## src/rtl/ps2_pkg.sv

```systemverilog
// rtl/ps2_pkg.sv - scan codes, direction encodings and receiver state type for the PS/2 front end
package ps2_pkg;

    localparam logic [7:0] SC_BREAK     = 8'hF0;
    localparam logic [7:0] SC_EXT       = 8'hE0;
    localparam logic [7:0] SC_UP        = 8'h1D;
    localparam logic [7:0] SC_LEFT      = 8'h1C;
    localparam logic [7:0] SC_DOWN      = 8'h1B;
    localparam logic [7:0] SC_RIGHT     = 8'h23;
    localparam logic [7:0] SC_ENTER     = 8'h5A;
    localparam logic [7:0] SC_SPACE     = 8'h29;
    localparam logic [7:0] SC_ARR_UP    = 8'h75;
    localparam logic [7:0] SC_ARR_LEFT  = 8'h6B;
    localparam logic [7:0] SC_ARR_DOWN  = 8'h72;
    localparam logic [7:0] SC_ARR_RIGHT = 8'h74;

    // Bit order is {right, down, left, up}; opposites sit two bits apart.
    localparam logic [3:0] DIR_NONE  = 4'b0000;
    localparam logic [3:0] DIR_UP    = 4'b0001;
    localparam logic [3:0] DIR_LEFT  = 4'b0010;
    localparam logic [3:0] DIR_DOWN  = 4'b0100;
    localparam logic [3:0] DIR_RIGHT = 4'b1000;

    typedef logic [1:0] rx_state_t;
    localparam rx_state_t ST_IDLE  = 2'd0;
    localparam rx_state_t ST_RECV  = 2'd1;
    localparam rx_state_t ST_CHECK = 2'd2;

    function automatic logic [3:0] dir_opposite(input logic [3:0] d);
        return {d[1:0], d[3:2]};
    endfunction

    function automatic logic odd_parity_ok(input logic [8:0] bits);
        return ^bits;
    endfunction

endpackage

```

## src/rtl/ps2_direction_decoder_if.sv

```systemverilog
// rtl/ps2_direction_decoder_if.sv - raw PS/2 lines and decoded game controls
interface ps2_direction_decoder_if;

    logic       KB_clk;
    logic       data;
    logic       up;
    logic       left;
    logic       down;
    logic       right;
    logic       start;
    logic       shoot;
    logic [7:0] scan_code;
    logic       code_valid;
    logic       frame_error;

    modport master (
        output KB_clk, data,
        input  up, left, down, right, start, shoot, scan_code, code_valid, frame_error
    );

    modport slave (
        input  KB_clk, data,
        output up, left, down, right, start, shoot, scan_code, code_valid, frame_error
    );

endinterface

```

## src/rtl/ps2_frame_rx.sv

```systemverilog
// rtl/ps2_frame_rx.sv - PS/2 frame receiver: synchronizers, falling-edge detect, framing, parity and timeout
module ps2_frame_rx
    import ps2_pkg::*;
#(
    parameter int TIMEOUT_CYCLES = 100000
) (
    input  logic       master_clk,
    input  logic       reset_n,
    input  logic       KB_clk,
    input  logic       data,
    output logic [7:0] scan_code,
    output logic       code_valid,
    output logic       frame_error
);

    localparam int            TW       = $clog2(TIMEOUT_CYCLES + 1);
    localparam logic [TW-1:0] TMO_LAST = TW'(TIMEOUT_CYCLES - 1);

    logic          kb_s1, kb_s2, kb_prev;
    logic          d_s1, d_s2;
    logic          kb_fall;
    rx_state_t     state;
    logic [3:0]    bit_cnt;
    logic [9:0]    shift_reg;
    logic [TW-1:0] tmo_cnt;

    // PS/2 idles high, so the clock synchronizer resets high to avoid a phantom edge.
    always_ff @(posedge master_clk or negedge reset_n) begin
        if (!reset_n) begin
            kb_s1   <= 1'b1;
            kb_s2   <= 1'b1;
            kb_prev <= 1'b1;
            d_s1    <= 1'b1;
            d_s2    <= 1'b1;
        end else begin
            kb_s1   <= KB_clk;
            kb_s2   <= kb_s1;
            kb_prev <= kb_s2;
            d_s1    <= data;
            d_s2    <= d_s1;
        end
    end

    assign kb_fall = kb_prev & ~kb_s2;

    always_ff @(posedge master_clk or negedge reset_n) begin
        if (!reset_n) begin
            state       <= ST_IDLE;
            bit_cnt     <= 4'd0;
            shift_reg   <= 10'd0;
            tmo_cnt     <= '0;
            scan_code   <= 8'd0;
            code_valid  <= 1'b0;
            frame_error <= 1'b0;
        end else begin
            code_valid  <= 1'b0;
            frame_error <= 1'b0;
            case (state)
                ST_IDLE: begin
                    if (kb_fall && !d_s2) begin
                        state   <= ST_RECV;
                        bit_cnt <= 4'd1;
                        tmo_cnt <= '0;
                    end
                end
                ST_RECV: begin
                    // An edge in the same cycle as the timeout keeps the frame alive.
                    if (kb_fall) begin
                        shift_reg <= {d_s2, shift_reg[9:1]};
                        bit_cnt   <= bit_cnt + 4'd1;
                        tmo_cnt   <= '0;
                        if (bit_cnt == 4'd10) begin
                            state <= ST_CHECK;
                        end
                    end else if (tmo_cnt == TMO_LAST) begin
                        state       <= ST_IDLE;
                        frame_error <= 1'b1;
                    end else begin
                        tmo_cnt <= tmo_cnt + TW'(1);
                    end
                end
                ST_CHECK: begin
                    state <= ST_IDLE;
                    if (odd_parity_ok(shift_reg[8:0]) && shift_reg[9]) begin
                        code_valid <= 1'b1;
                        scan_code  <= shift_reg[7:0];
                    end else begin
                        frame_error <= 1'b1;
                    end
                end
                default: state <= ST_IDLE;
            endcase
        end
    end

endmodule

```

## src/rtl/ps2_direction_decoder.sv

```systemverilog
// rtl/ps2_direction_decoder.sv - PS/2 key decode to direction/start/shoot; PS2_EXT_ARROWS_EN adds E0 arrow keys
module ps2_direction_decoder
    import ps2_pkg::*;
#(
    parameter int TIMEOUT_CYCLES = 100000,
    parameter int REJECT_REVERSE = 1
) (
    input  logic                    master_clk,
    input  logic                    reset_n,
    ps2_direction_decoder_if.slave  bus
);

    logic [7:0] scan_code;
    logic       code_valid;
    logic       frame_error;

    ps2_frame_rx #(
        .TIMEOUT_CYCLES (TIMEOUT_CYCLES)
    ) u_rx (
        .master_clk  (master_clk),
        .reset_n     (reset_n),
        .KB_clk      (bus.KB_clk),
        .data        (bus.data),
        .scan_code   (scan_code),
        .code_valid  (code_valid),
        .frame_error (frame_error)
    );

    logic       brk;
    logic [3:0] dir;
    logic       start_q;
    logic       shoot_q;
    logic [3:0] base_dir;
    logic       base_start;
    logic       base_fire;
    logic [3:0] key_dir;
    logic       key_start;
    logic       key_fire;
    logic       accept_dir;

    always_comb begin
        base_dir   = DIR_NONE;
        base_start = 1'b0;
        base_fire  = 1'b0;
        case (scan_code)
            SC_UP:    base_dir   = DIR_UP;
            SC_LEFT:  base_dir   = DIR_LEFT;
            SC_DOWN:  base_dir   = DIR_DOWN;
            SC_RIGHT: base_dir   = DIR_RIGHT;
            SC_ENTER: base_start = 1'b1;
            SC_SPACE: base_fire  = 1'b1;
            default:  ;
        endcase
    end

`ifdef PS2_EXT_ARROWS_EN
    logic       ext;
    logic [3:0] arrow_dir;

    always_comb begin
        arrow_dir = DIR_NONE;
        case (scan_code)
            SC_ARR_UP:    arrow_dir = DIR_UP;
            SC_ARR_LEFT:  arrow_dir = DIR_LEFT;
            SC_ARR_DOWN:  arrow_dir = DIR_DOWN;
            SC_ARR_RIGHT: arrow_dir = DIR_RIGHT;
            default:      ;
        endcase
    end

    // Extended keys only ever steer; every other E0-prefixed key is dropped.
    assign key_dir   = ext ? arrow_dir : base_dir;
    assign key_start = base_start & ~ext;
    assign key_fire  = base_fire & ~ext;
`else
    assign key_dir   = base_dir;
    assign key_start = base_start;
    assign key_fire  = base_fire;
`endif

    assign accept_dir = (key_dir != DIR_NONE) &&
                        !((REJECT_REVERSE != 0) && (dir != DIR_NONE) &&
                          (key_dir == dir_opposite(dir)));

    always_ff @(posedge master_clk or negedge reset_n) begin
        if (!reset_n) begin
            brk     <= 1'b0;
            dir     <= DIR_NONE;
            start_q <= 1'b0;
            shoot_q <= 1'b0;
`ifdef PS2_EXT_ARROWS_EN
            ext     <= 1'b0;
`endif
        end else begin
            shoot_q <= 1'b0;
            if (code_valid) begin
                if (scan_code == SC_BREAK) begin
                    brk <= 1'b1;
                end else if (scan_code == SC_EXT) begin
`ifdef PS2_EXT_ARROWS_EN
                    ext <= 1'b1;
`endif
                end else begin
                    brk <= 1'b0;
`ifdef PS2_EXT_ARROWS_EN
                    ext <= 1'b0;
`endif
                    if (!brk) begin
                        if (accept_dir) begin
                            dir <= key_dir;
                        end
                        if (key_start) begin
                            start_q <= ~start_q;
                        end
                        if (key_fire) begin
                            shoot_q <= 1'b1;
                        end
                    end
                end
            end
        end
    end

    assign bus.up          = dir[0];
    assign bus.left        = dir[1];
    assign bus.down        = dir[2];
    assign bus.right       = dir[3];
    assign bus.start       = start_q;
    assign bus.shoot       = shoot_q;
    assign bus.scan_code   = scan_code;
    assign bus.code_valid  = code_valid;
    assign bus.frame_error = frame_error;

endmodule

```

## src/flat_wrapper.sv

```systemverilog
// flat-port wrapper written by rule: the top's interface ports become plain ports
module ps2_direction_decoder_flat import ps2_pkg::*;
#(
    parameter int TIMEOUT_CYCLES = 100000,
    parameter int REJECT_REVERSE = 1
)
  (master_clk, reset_n, bus_KB_clk, bus_data, bus_up, bus_left, bus_down, bus_right, bus_start, bus_shoot, bus_scan_code, bus_code_valid, bus_frame_error);
  ps2_direction_decoder_if bus_i ();
  input  logic master_clk;
  input  logic reset_n;
  input wire logic [$bits(bus_i.KB_clk)-1:0] bus_KB_clk;
  input wire logic [$bits(bus_i.data)-1:0] bus_data;
  output wire logic [$bits(bus_i.up)-1:0] bus_up;
  output wire logic [$bits(bus_i.left)-1:0] bus_left;
  output wire logic [$bits(bus_i.down)-1:0] bus_down;
  output wire logic [$bits(bus_i.right)-1:0] bus_right;
  output wire logic [$bits(bus_i.start)-1:0] bus_start;
  output wire logic [$bits(bus_i.shoot)-1:0] bus_shoot;
  output wire logic [$bits(bus_i.scan_code)-1:0] bus_scan_code;
  output wire logic [$bits(bus_i.code_valid)-1:0] bus_code_valid;
  output wire logic [$bits(bus_i.frame_error)-1:0] bus_frame_error;
  assign bus_i.KB_clk = bus_KB_clk;
  assign bus_i.data = bus_data;
  assign bus_up = bus_i.up;
  assign bus_left = bus_i.left;
  assign bus_down = bus_i.down;
  assign bus_right = bus_i.right;
  assign bus_start = bus_i.start;
  assign bus_shoot = bus_i.shoot;
  assign bus_scan_code = bus_i.scan_code;
  assign bus_code_valid = bus_i.code_valid;
  assign bus_frame_error = bus_i.frame_error;
  ps2_direction_decoder #(.TIMEOUT_CYCLES(TIMEOUT_CYCLES), .REJECT_REVERSE(REJECT_REVERSE)) u_core (.master_clk(master_clk), .reset_n(reset_n), .bus(bus_i));
endmodule
```

## config.mk

```make
export PLATFORM = asap7
export DESIGN_NAME = ps2_direction_decoder_flat
export DESIGN_NICKNAME = d
export VERILOG_FILES = /design/src/rtl/ps2_pkg.sv /design/src/rtl/ps2_direction_decoder_if.sv /design/src/rtl/ps2_frame_rx.sv /design/src/rtl/ps2_direction_decoder.sv /design/src/flat_wrapper.sv
export SDC_FILE = /design/constraint.sdc
export NUM_CORES = 1
export LEC_CHECK = 0
export BUFFER_PORTS_ARGS = -buffer_cell BUFx4_ASAP7_75t_R
export CAP_MARGIN = 10
export CORE_MARGIN = 1
export CORE_UTILIZATION = 42
export CORNER = TC
export CTS_BUF_LIST = BUFx8_ASAP7_75t_R
export CTS_CLUSTER_DIAMETER = 40
export DETAILED_ROUTE_END_ITERATION = 12
export PLACE_DENSITY_LB_ADDON = 0.08
export SKIP_LAST_GASP = 1
export SLEW_MARGIN = 20
export SYNTH_ARGS = -nofsm -noshare
export SYNTH_HDL_FRONTEND = slang
export SYNTH_SLANG_ARGS = --single-unit
```

## constraint.sdc

```tcl
# times in ps, capacitances in fF
create_clock -name master_clk -period 1180 [get_ports master_clk]
set_clock_uncertainty 15 [all_clocks]
set_input_delay 118 -clock master_clk [delete_from_list [all_inputs] [get_ports master_clk]]
set_output_delay 118 -clock master_clk [all_outputs]
set_load 1 [all_outputs]
```

# Yosys cells after proc, flatten, opt, wreduce, memory -nomap -nowiden

Cells that the tools add are included.

$add $sub $neg: 2
Equality and inequality tests: 19
Muxes and demuxes: 28
Bitwise logic cells: 6
Reduce and logical (&&, ||, !) cells: 19

Operators with widths:

| cell                    | number |
|---|---|
| $mux W17                | 3 |
| $pmux W17 S2            | 1 |
| $eq A8 B5 Y1 const B    | 3 |
| $add A17 B1 Y17 const B | 1 |
| $eq A17 B17 Y1 const B  | 1 |
| $eq A8 B6 Y1 const B    | 2 |
| $eq A8 B8 Y1 const B    | 2 |
| $pmux W4 S4             | 1 |
| $mux W1                 | 14 |
| $reduce_and A5 Y1       | 2 |
| $ne A3 B3 Y1 const B    | 3 |
| $reduce_and A3 Y1       | 3 |
| $reduce_xor A9 Y1       | 1 |
| $eq A8 B7 Y1 const B    | 1 |
| $mux W2                 | 4 |
| $mux W4                 | 2 |
| $pmux W4 S2             | 1 |
| $reduce_bool A4 Y1      | 2 |
| $reduce_and A2 Y1       | 3 |
| $not A1 Y1              | 5 |
| $add A4 B1 Y4 const B   | 1 |
| $eq A4 B4 Y1            | 1 |
| $eq A4 B4 Y1 const B    | 1 |
| $logic_and A1 B1 Y1     | 4 |
| 10 further kinds        | 12 |

Register bits after elaboration: 55
Bits of input ports: 4
Output and inout port bits: 16
Logic and storage cells: 90

# Logic depth before layout (Yosys ltp)

Gate-level depths: netlist (run 1).

Depth in word-level cells: 7
Gate-level depth with buffers: 8
Gate-level depth less buffers: 7

# By module

A second synthesis (run 1) with hierarchy kept.

Cell total of the unflattened synthesis: 288
Area, all modules: 42.749 um^2

Modules (own cells, without submodules):

| module                | times used | cells each | area an instance (um^2) | seq. area each (um^2) |
|---|---|---|---|---|
| ps2_frame_rx          | 1          | 219        | 34.176                  | 18.196 |
| ps2_direction_decoder | 1          | 69         | 8.573                   | 2.654 |

# Worst setup path before layout (run 1)

No wires, ideal clock.

Path kind: reg2reg
From: register u_core.u_rx.tmo_cnt[0]
To: register u_core.u_rx.tmo_cnt[1]
Setup time: 18.8 ps
Arrival: 353.7 ps
Data required time: 1,146.2 ps
Path slack: 792.5 ps
Cell stages (with the launch flop): 8
Buffers on the path: 0
Period minus slack after synthesis: 387.5 ps
Path through: DFFASRHQNx1 OR5x1 OR5x1 OR5x1 OAI21x1 NOR2x1 XNOR2x2 AND2x2

Longest elaborated chain between the ends: 4
Elaborated cells on any way between the ends: 7
Classes of those cells: add/sub (1); eq/ne (2); mux (3); reduce/logical (1)

Ends and longest elaborated chain:

| item                     | line               | RTL |
|---|---|---|
| start: declaration       | ps2_frame_rx.sv:25 | `logic [TW-1:0] tmo_cnt;` |
| start signal: assignment | ps2_frame_rx.sv:79 | `tmo_cnt <= tmo_cnt + TW'(1);` |
| $add A17 B1 Y17          | ps2_frame_rx.sv:79 |  |
| $mux W17                 | ps2_frame_rx.sv:75 | `end else if (tmo_cnt == TMO_LAST) begin` |
| $mux W17                 | ps2_frame_rx.sv:68 | `if (kb_fall) begin` |
| $pmux W17 S2             | ps2_frame_rx.sv:58 | `case (state)` |

Parallel ways exist; a longest one is shown, timed or not. The select of a mux whose other input is x is not followed.
A chain may end at the register's enable or synchronous reset.

# Worst setup path after layout (run 1)

Ends and elaborated chain as after synthesis.

==> impl_metrics.env, run 1 <==
export IMPL_synth_seq_area_share=0.501
export IMPL_num_antenna_cells=0
export IMPL_path_clk_slew_ps=19
export IMPL_ys_seq_elements=55
export IMPL_synth_most_common_cell="DFFASRHQNx1"
export IMPL_cts_resized_gates=0
export IMPL_max_vdd_ir_drop_v=0.000893
export IMPL_cts_buffers=5
export IMPL_cp_common_cell="OR5x1"
export IMPL_cp_max_fo=10
export IMPL_portBuffers=19
export IMPL_power_switching_uw=53.5
export IMPL_coreArea_um2=96.1
export IMPL_p_leak_uw=0.0351
export IMPL_seqPwrFrac=0.413
export IMPL_route_detailed_drc=0
export IMPL_areaGrowthSynthToFinish_pct=17.3
export IMPL_grt_total_usage=0.0632
export IMPL_period_needed_ps=415
export IMPL_cts_sinks=55
export IMPL_place_gp_congestion=0.522
export IMPL_first_pass_iters=4
export IMPL_cp_start_kind="register"
export IMPL_final_max_slew_viol_count=0
export IMPL_synth_top_area_cell="DFFASRHQNx1"
export IMPL_grt_pass1_vias=2426
export IMPL_postRouteAntennaNets=0
export IMPL_syn_inst=273
export IMPL_clk_latency_ps=50
export IMPL_worstPathCellList="OR5x1 > OR5x1 > OR5x1 > OAI21x1 > NOR2x1 > XNOR2x2 > AND2x2"
export IMPL_fin_nets=352
export IMPL_highest_layer="M5"
export IMPL_power_density_nw_per_um2=3040
export IMPL_status="completed"
export IMPL_synth_top_area_frac=0.501
export IMPL_synthTopCellsByCount="DFFASRHQNx1 (55), INVx1 (36), AND2x2 (21), NAND2x1 (21), AOI21x1 (20)"
export IMPL_arrival_ps=433
export IMPL_vias=2650
export IMPL_rsz0062_at_grt="false"
export IMPL_synth_ff_type="DFFASRHQNx1"
export IMPL_finalHoldViolCount=0
export IMPL_cp_data_required_time_ps=1198
export IMPL_cts_setup_buffers=0
export IMPL_hold_buffers=0
export IMPL_fin_crit_sh=0.352
export IMPL_worst_pin_slew_ps=148
export IMPL_cellInternalPower_uw=94.9
export IMPL_wl_per_cell_um=1.63
export IMPL_dp_hpwl_um=502
export IMPL_worstHoldPathType="register to register"
export IMPL_cts_tree="done"
export IMPL_ys_types=30
export IMPL_wl_m4_um=37
export IMPL_synth_avg_cell_area_um2=0.153
export IMPL_grt_pass1_wl_mm=1.16
export IMPL_wl_m3_um=335
export IMPL_pre_cts_ws_ps=770
export IMPL_tns_ps=0
export IMPL_power_frac_comb=0.345
export IMPL_ios=20
export IMPL_rows=36
export IMPL_start_util=0.434
export IMPL_critical_path_startpoint="u_core.u_rx.tmo_cnt[0]"
export IMPL_grt_max_degree=56
export IMPL_max_stage_delay_ps=75
export IMPL_max_slew_margin=0.538
export IMPL_pwr_share_clk=0.241
export IMPL_hold_start="u_core.u_rx.d_s1"
export IMPL_die_h_um=12.0
export IMPL_cts_htree_levels=2
export IMPL_synthTopCellsByArea="DFFASRHQNx1 (50%), AOI21x1 (5.6%), XNOR2x2 (5.0%)"
export IMPL_cts_buffer_depth=2
export IMPL_clockRootBuffer="BUFx8"
export IMPL_m2_length_um=298
export IMPL_setup_viol=0
export IMPL_syn_area_um2=41.7
export IMPL_maxCapViolations=0
export IMPL_globalRouteOverflowTotal=0
export IMPL_die_width_um=12.0
export IMPL_die_area_um2=143
export IMPL_final_setup_worst_slack_ps=765
export IMPL_cpMaxStageDelayCell="DFFASRHQNx1"
export IMPL_initialDrtViolationCount=72
export IMPL_max_freq_mhz=2410
export IMPL_wl_um=688
export IMPL_drive_gt1_frac=0.241
export IMPL_largest_reg_flops=17
export IMPL_power_uw=149
export IMPL_worst_setup_path_end_kind="register"
export IMPL_switching_share=0.360
export IMPL_yosysWarningCount=1
export IMPL_path_class="register to register"
export IMPL_async_flop_share=1.00
export IMPL_r2r_start="u_core.u_rx.tmo_cnt[0]"
export IMPL_vias_per_cell=6.29
==> critical path, delay by kind of cell, from the launching register on <==
kind            cells  cell delay, ps
compound gates      1              51
xor+xnor            1              35
flops               1              75
simple gates        5             221
==> per-stage QoR <==
stage	instances	util	cell area, um^2	hold slack, ps
after floorplan	327	-	44.0	31.6
after global placement	413	0.497	47.7	32.8
after detailed placement	413	0.497	47.7	33.3
after CTS	421	0.509	48.9	31.6
after global routing	421	0.509	48.9	33.7
final	421	0.509	48.9	31.4
==> worst paths after layout <==
check	end	slack [ps]	depth (start not counted)
min reg2reg	u_core.u_rx.d_s2	31	1
max reg2reg	u_core.u_rx.tmo_cnt[1]	765	7
min	u_core.u_rx.d_s2	31	1
min in group asynchronous	u_core.u_rx.tmo_cnt[7]	74	1
max	u_core.u_rx.tmo_cnt[1]	765	7
max in group asynchronous	u_core.u_rx.d_s1	1009	1
==> power groups by stage <==
stage | logic, uW | clock network, uW | registers [uW]
floorplan | 46.8 | 0 | 61.1
global placement | 51.3 | 0 | 62.5
detailed placement | 51.7 | 0 | 62.7
CTS | 51.8 | 36.8 | 61.5
global route | 54.2 | 37.8 | 62.3
finish | 51.3 | 35.8 | 61.4
==> metal layers <==
| layer | vias to the layer above | GRT usage |
|---|---|---|
| M1 | 1012 | - |
| M2 | 1518 | 0.155 |
| M3 | 104 | 0.125 |
| M4 | 16 | 0.0152 |
| M5 | 0 | 0.0152 |
| M6 | 0 | 0 |
| M7 | - | 0 |
==> layout by cell type, fill, tap and decap left out, drive strengths merged <==
cell type and n:
AND2 22, AND5 2, NOR3 2, XOR2 2, DFFASRHQN 55, OAI21 6
OR3 14, OAI22 2, NAND2 21, AND3 10, AND4 5, AO32 1
OR5 5, OA211 1, AO221 1, TIEHI 55, XNOR2 13, OR4 8
OA21 14, AOI211 2, AOI21 20, NAND3 1, AO31 1, NOR2 13
AO21 6, OR2 3, OA221 1, INV 38, BUF 25
==> final cells by class <==
class / instances / area, um^2
flip-flops and latches: 55 / 20.8
fillers: 535 / 47.2
well taps: 72 / 2.10
multi-input cells: 176 / 18.8
repair buffers: 19 / 1.94
clock inverters: 2 / 0.131
inverters: 36 / 1.57
tie cells: 55 / 2.41
clock buffers: 6 / 1.05
==> kinds of logic (layout without fill, tap and decap cells) <==
kind of cell	count (synthesis)	after routing	synth area share
AOI/OAI and AO/OA	55	55	0.155
xor gates and xnor gates	15	15	0.0578
buffers and inverters	41	63	0.0466
DFF	55	55	0.501
other	1	55	0.00105
and+or+nand+nor	106	106	0.239
(Power assumes the default switching activity.)
==> inputs of run 2 (changes only) <==
- clock period: 1180 -> 390 ps (I/O delays scaled with it)
==> run 2 against run 1 <==
  * Setup slack worse by 760 ps
  * Total power rose to 3.1 times the previous value
  * Die area did not move
  * Maximum frequency grew 8.9%
  * Global-route usage barely moved
  * Sequential power grew to 3.0 times the previous value
  * Routed wire length shrank 0.87%
  * Flip-flop and latch count did not move
  * Final area up 2.8%
  * Register-to-register slack got worse by 760 ps
  * Utilization rose by 1.4 points
  * Clock power rose to 3.2 times the previous value
==> impl_metrics.env, run 2 (same netlist as run 1, synthesis figures left out) <==
export IMPL_arrival_ps=402
export IMPL_vias_per_cell=6.00
export IMPL_setup_viol=0
export IMPL_status="completed"
export IMPL_clockRootBuffer="BUFx8"
export IMPL_worst_setup_path_end_kind="register"
export IMPL_cts_tree="done"
export IMPL_place_gp_congestion=0.541
export IMPL_crit_family="simple AND/OR/NAND/NOR gates"
export IMPL_path_clk_slew_ps=20
export IMPL_worstHoldPathType="input port to asynchronous set/reset pin"
export IMPL_first_pass_iters=4
export IMPL_fin_nets=366
export IMPL_p_leak_uw=0.0372
export IMPL_cts_htree_levels=2
export IMPL_path_class="register to register"
export IMPL_rsz0062_at_grt="false"
export IMPL_grt_pass1_vias=2426
export IMPL_max_vdd_ir_drop_v=0.00290
export IMPL_period_needed_ps=381
export IMPL_max_slew_margin=0.561
export IMPL_cpMaxStageDelayCell="DFFASRHQNx1"
export IMPL_wl_per_cell_um=1.57
export IMPL_maxCapViolations=0
export IMPL_cp_start_kind="register"
export IMPL_cp_data_required_time_ps=411
export IMPL_cts_buffers=5
export IMPL_drive_gt1_frac=0.270
export IMPL_coreArea_um2=96.1
export IMPL_start_util=0.434
export IMPL_initialDrtViolationCount=56
export IMPL_grt_total_usage=0.0632
export IMPL_finalHoldViolCount=0
export IMPL_clk_latency_ps=51
export IMPL_largest_reg_flops=17
export IMPL_cp_common_cell="OR5x1"
export IMPL_die_width_um=12.0
export IMPL_areaGrowthSynthToFinish_pct=20.6
export IMPL_dp_hpwl_um=502
export IMPL_grt_pass1_wl_mm=1.15
export IMPL_wl_um=682
export IMPL_layout_common_cells="DFFASRHQNx1 (55), TIEHIx1 (55), INVx1 (36)"
export IMPL_dp_cells=421
export IMPL_portBuffers=19
export IMPL_worst_pin_slew_ps=141
export IMPL_tns_ps=0
export IMPL_power_density_nw_per_um2=9270
export IMPL_globalRouteOverflowTotal=0
export IMPL_cts_sinks=55
export IMPL_max_freq_mhz=2620
export IMPL_cts_buffer_depth=2
export IMPL_cp_max_fo=8
export IMPL_ios=20
export IMPL_die_h_um=12.0
export IMPL_vias=2612
export IMPL_finalNonFillerCells=435
export IMPL_die_area_um2=143
export IMPL_postRouteAntennaNets=0
export IMPL_worstPathCellList="OR5x1 > OR5x1 > OR5x1 > OAI21x1 > BUFx6f > OR3x1 > XOR2x2 > AND2x4"
export IMPL_cp_buffers_inverters=1
export IMPL_max_stage_delay_ps=70
export IMPL_grt_max_degree=56
export IMPL_fin_crit_sh=0.978
export IMPL_holdWs_ps=0.364
export IMPL_route_detailed_drc=0
export IMPL_final_max_slew_viol_count=0
export IMPL_num_antenna_cells=0
export IMPL_cts_resized_gates=0
export IMPL_rows=36
run 2: cell types whose count changed in the layout (fill, tap and decap cells not counted):
cell    previous run  this run
BUFx2              0         4
INVx4              0         1
INVx3              1         0
BUFx6f             0         1
BUFx8              6         7
BUFx3              0         9
INVx2              1         0
run 2: layout make-up:
cell class              count  area (um^2)
repair buffers             33         3.16
flip-flops and latches     55         20.8
clock inverters             1       0.0875
multi-input cells         176         18.8
tie cells                  55         2.41
clock buffers               7         1.22
fillers                   519         45.8
well taps                  72         2.10
inverters                  36         1.57
run 2: metal layers:
metal / part of all wire / track usage / up-vias / wire, um
M7: 0 / 0 / - / 0
M6: 0 / 0 / 0 / 0
M5: 0.023 / 0.0164 / 0 / 16
M4: 0.062 / 0.0158 / 17 / 42
M3: 0.47 / 0.119 / 94 / 322
M2: 0.44 / 0.160 / 1461 / 301
M1: - / - / 1040 / -
run 2: power by group:
| part | switching (uW) | leakage, uW | internal [uW] |
|---|---|---|---|
| Combinational | 78.4 | 0.0268 | 88.7 |
| Clock | 53.3 | 0.00177 | 62.3 |
| Sequential | 30.9 | 0.00868 | 152 |
| Total | 163 | 0.0372 | 303 |
run 2: metrics by stage:
step	area, um^2	worst slack (ps)	total power (uW)	util
global route	50.2	2.59	485	0.523
global placement	48.4	-1.39	350	0.504
CTS	50.2	10.4	471	0.523
floorplan	44.0	2.52	327	-
finish	50.2	8.63	466	0.523
detailed placement	48.4	-3.82	351	0.504
run 2: path summary, 6_finish.rpt:
kind	startpoint	endpoint	slack (ps)	cells past startpoint
worst max register to register	u_core.u_rx.tmo_cnt[3]	u_core.u_rx.tmo_cnt[12]	9	8
min in group master_clk	bus_KB_clk	u_core.u_rx.kb_s1	15	3
max in group asynchronous	reset_n	u_core.u_rx.d_s1	299	1
worst min register to register	u_core.u_rx.d_s1	u_core.u_rx.d_s2	33	1
worst max-delay path	u_core.u_rx.tmo_cnt[3]	u_core.u_rx.tmo_cnt[12]	9	8
worst min-delay path	reset_n	u_core.u_rx.state[1]	0.4	1
run 2: timing repair:
item	4_1_cts	5_1_grt
endpoints found under the hold margin	2	0
hold buffers	4	0
setup endpoints to repair	4	0
setup buffers	2	0
==> inputs of run 3 (changes only) <==
- ABC_CLOCK_PERIOD_IN_PS: unset -> 390
- SETUP_SLACK_MARGIN: unset -> 15.0
==> run 3 against run 2 <==
  * The flow now finishes with violations (negative hold slack)
  * First-iteration DRC count rose by 29%
  * Non-clock buffer count rose by 5
  * Combinational power rose by 5%
  * Routed wire length fell by 0.59%
  * Critical path type unchanged
  * Largest cell class unchanged
  * Highest routed layer unchanged
==> impl_metrics.env, run 3 (same netlist as run 1, synthesis figures left out) <==
export IMPL_post_dp_cell_area_um2=48.4
export IMPL_grt_pass1_wl_mm=1.16
export IMPL_final_setup_worst_slack_ps=22.4
export IMPL_worstPathCellList="OR5x1 > OR5x1 > OR5x1 > OAI21x1 > BUFx3 > OR3x1 > XOR2x2 > AND2x4"
export IMPL_status="complete, but fails checks"
export IMPL_die_area_um2=143
export IMPL_seq_area_um2=20.8
export IMPL_max_stage_delay_ps=62
export IMPL_grt_total_usage=0.0632
export IMPL_worstHoldPathType="input port to asynchronous set/reset pin"
export IMPL_vias_per_cell=6.10
export IMPL_critical_path_startpoint="u_core.u_rx.tmo_cnt[0]"
export IMPL_pre_cts_ws_ps=-6.42
export IMPL_worst_pin_slew_ps=135
export IMPL_p_leak_uw=0.0375
export IMPL_areaGrowthSynthToFinish_pct=21.0
export IMPL_setup_viol=0
export IMPL_grt_pass1_vias=2422
export IMPL_cp_common_cell="OR5x1"
export IMPL_stdcell_area_um2=50.4
export IMPL_num_antenna_cells=0
export IMPL_finalHoldViolCount=1
export IMPL_final_core_util=0.525
export IMPL_cts_buffer_depth=2
export IMPL_die_width_um=12.0
export IMPL_finalNonFillerCells=439
export IMPL_coreArea_um2=96.1
export IMPL_crit_family="simple AND/OR/NAND/NOR gates"
export IMPL_arrival_ps=386
export IMPL_cts_tree="done"
export IMPL_clockRootBuffer="BUFx8"
export IMPL_maxCapViolations=0
export IMPL_max_vdd_ir_drop_v=0.00256
export IMPL_fill_cells=491
export IMPL_vias=2676
export IMPL_cts_sinks=55
export IMPL_cpMaxStageDelayCell="DFFASRHQNx1"
export IMPL_fin_crit_sh=0.942
export IMPL_path_clk_slew_ps=20
export IMPL_final_max_slew_viol_count=0
export IMPL_cts_htree_levels=2
export IMPL_period_needed_ps=368
export IMPL_postRouteAntennaNets=0
export IMPL_cp_max_fo=4
export IMPL_dp_cells=421
export IMPL_max_freq_mhz=2720
export IMPL_cp_data_required_time_ps=409
export IMPL_fin_nets=371
export IMPL_drive_gt1_frac=0.278
export IMPL_wl_per_cell_um=1.54
export IMPL_reg2reg_depth=8
export IMPL_layout_common_cells="DFFASRHQNx1 (55), TIEHIx1 (55), INVx1 (36)"
export IMPL_route_detailed_drc=0
export IMPL_path_class="register to register"
export IMPL_initialDrtViolationCount=72
export IMPL_clk_latency_ps=50
export IMPL_cp_depth=8
export IMPL_first_pass_iters=4
export IMPL_ios=20
export IMPL_globalRouteOverflowTotal=0
export IMPL_wl_um=678
export IMPL_dp_hpwl_um=498
export IMPL_cp_start_kind="register"
export IMPL_holdWs_ps=-1.30
export IMPL_rsz0062_at_grt="false"
export IMPL_power_density_nw_per_um2=9090
export IMPL_die_h_um=12.0
export IMPL_multi_input_area_um2=18.8
export IMPL_max_slew_margin=0.577
export IMPL_portBuffers=19
export IMPL_cts_buffers=5
export IMPL_violations="negative hold slack"
export IMPL_place_gp_congestion=0.530
export IMPL_cp_buffers_inverters=1
export IMPL_rows=36
export IMPL_cts_resized_gates=0
export IMPL_grt_max_degree=56
export IMPL_worst_setup_path_end_kind="register"
export IMPL_start_util=0.434
export IMPL_r2r_start="u_core.u_rx.tmo_cnt[0]"
export IMPL_largest_reg_flops=17
run 3: cell count changes in the layout (fill, tap and decap cells not counted):
cell and delta:
BUFx8 -2, BUFx3 +5, INVx3 +1
run 3: worst reg2reg max path, stage by stage, from the launching register on:
cell and delay [ps]:
DFFASRHQNx1 62, OR5x1 56, OR5x1 49, OR5x1 53, OAI21x1 22, BUFx3 26
OR3x1 25, XOR2x2 27, AND2x4 18
run 3: what timing repair did:
| item | CTS | global route |
|---|---|---|
| hold buffers | 4 | 0 |
| setup endpoints to repair | 9 | 6 |
| setup buffers | 4 | 3 |
| hold endpoints to repair | 2 | 0 |
| pin swaps | 1 | 3 |
run 3: where the power goes:
| group | switching (uW) | leakage (uW) | total (uW) | internal [uW] |
|---|---|---|---|---|
| clock network | 53.4 | 0.00137 | 99.8 | 46.3 |
| registers | 30.6 | 0.00868 | 183 | 152 |
| logic | 80.5 | 0.0275 | 175 | 94.6 |
run 3: path summary, 6_finish.rpt:
path,slack (ps),endpoint
max reg2reg,22,u_core.u_rx.tmo_cnt[12]
max in group asynchronous,300,u_core.u_rx.d_s1
min reg2reg,33,u_core.u_rx.kb_s2
max,22,u_core.u_rx.tmo_cnt[12]
min,-1,u_core.u_rx.state[0]
min in group master_clk,14,u_core.u_rx.d_s1
run 3: final cells by class:
class / instances / area share
Clock buffer: 5 / 0.0174
Clock inverter: 2 / 0.00318
Inverter: 36 / 0.0312
Multi-Input combinational cell: 176 / 0.374
Sequential cell: 55 / 0.414
Tap cell: 72 / 0.0417
Tie cell: 55 / 0.0477
Timing Repair Buffer: 38 / 0.0715
run 3: metrics by stage:
step	total power, uW	setup TNS [ps]
2_1_floorplan	327	0
3_3_place_gp	351	-0.403
3_5_place_dp	353	-20.7
4_1_cts	458	0
5_1_grt	477	0
6_report	458	0
run 3: routing by layer:
layer	part of all wire	wire [um]	up-vias	GRT usage
M1	-	-	1049	-
M2	0.44	301	1518	0.162
M3	0.47	319	90	0.118
M4	0.058	39	19	0.0155
M5	0.025	17	0	0.0170
M6	0	0	0	0
M7	0	0	-	0
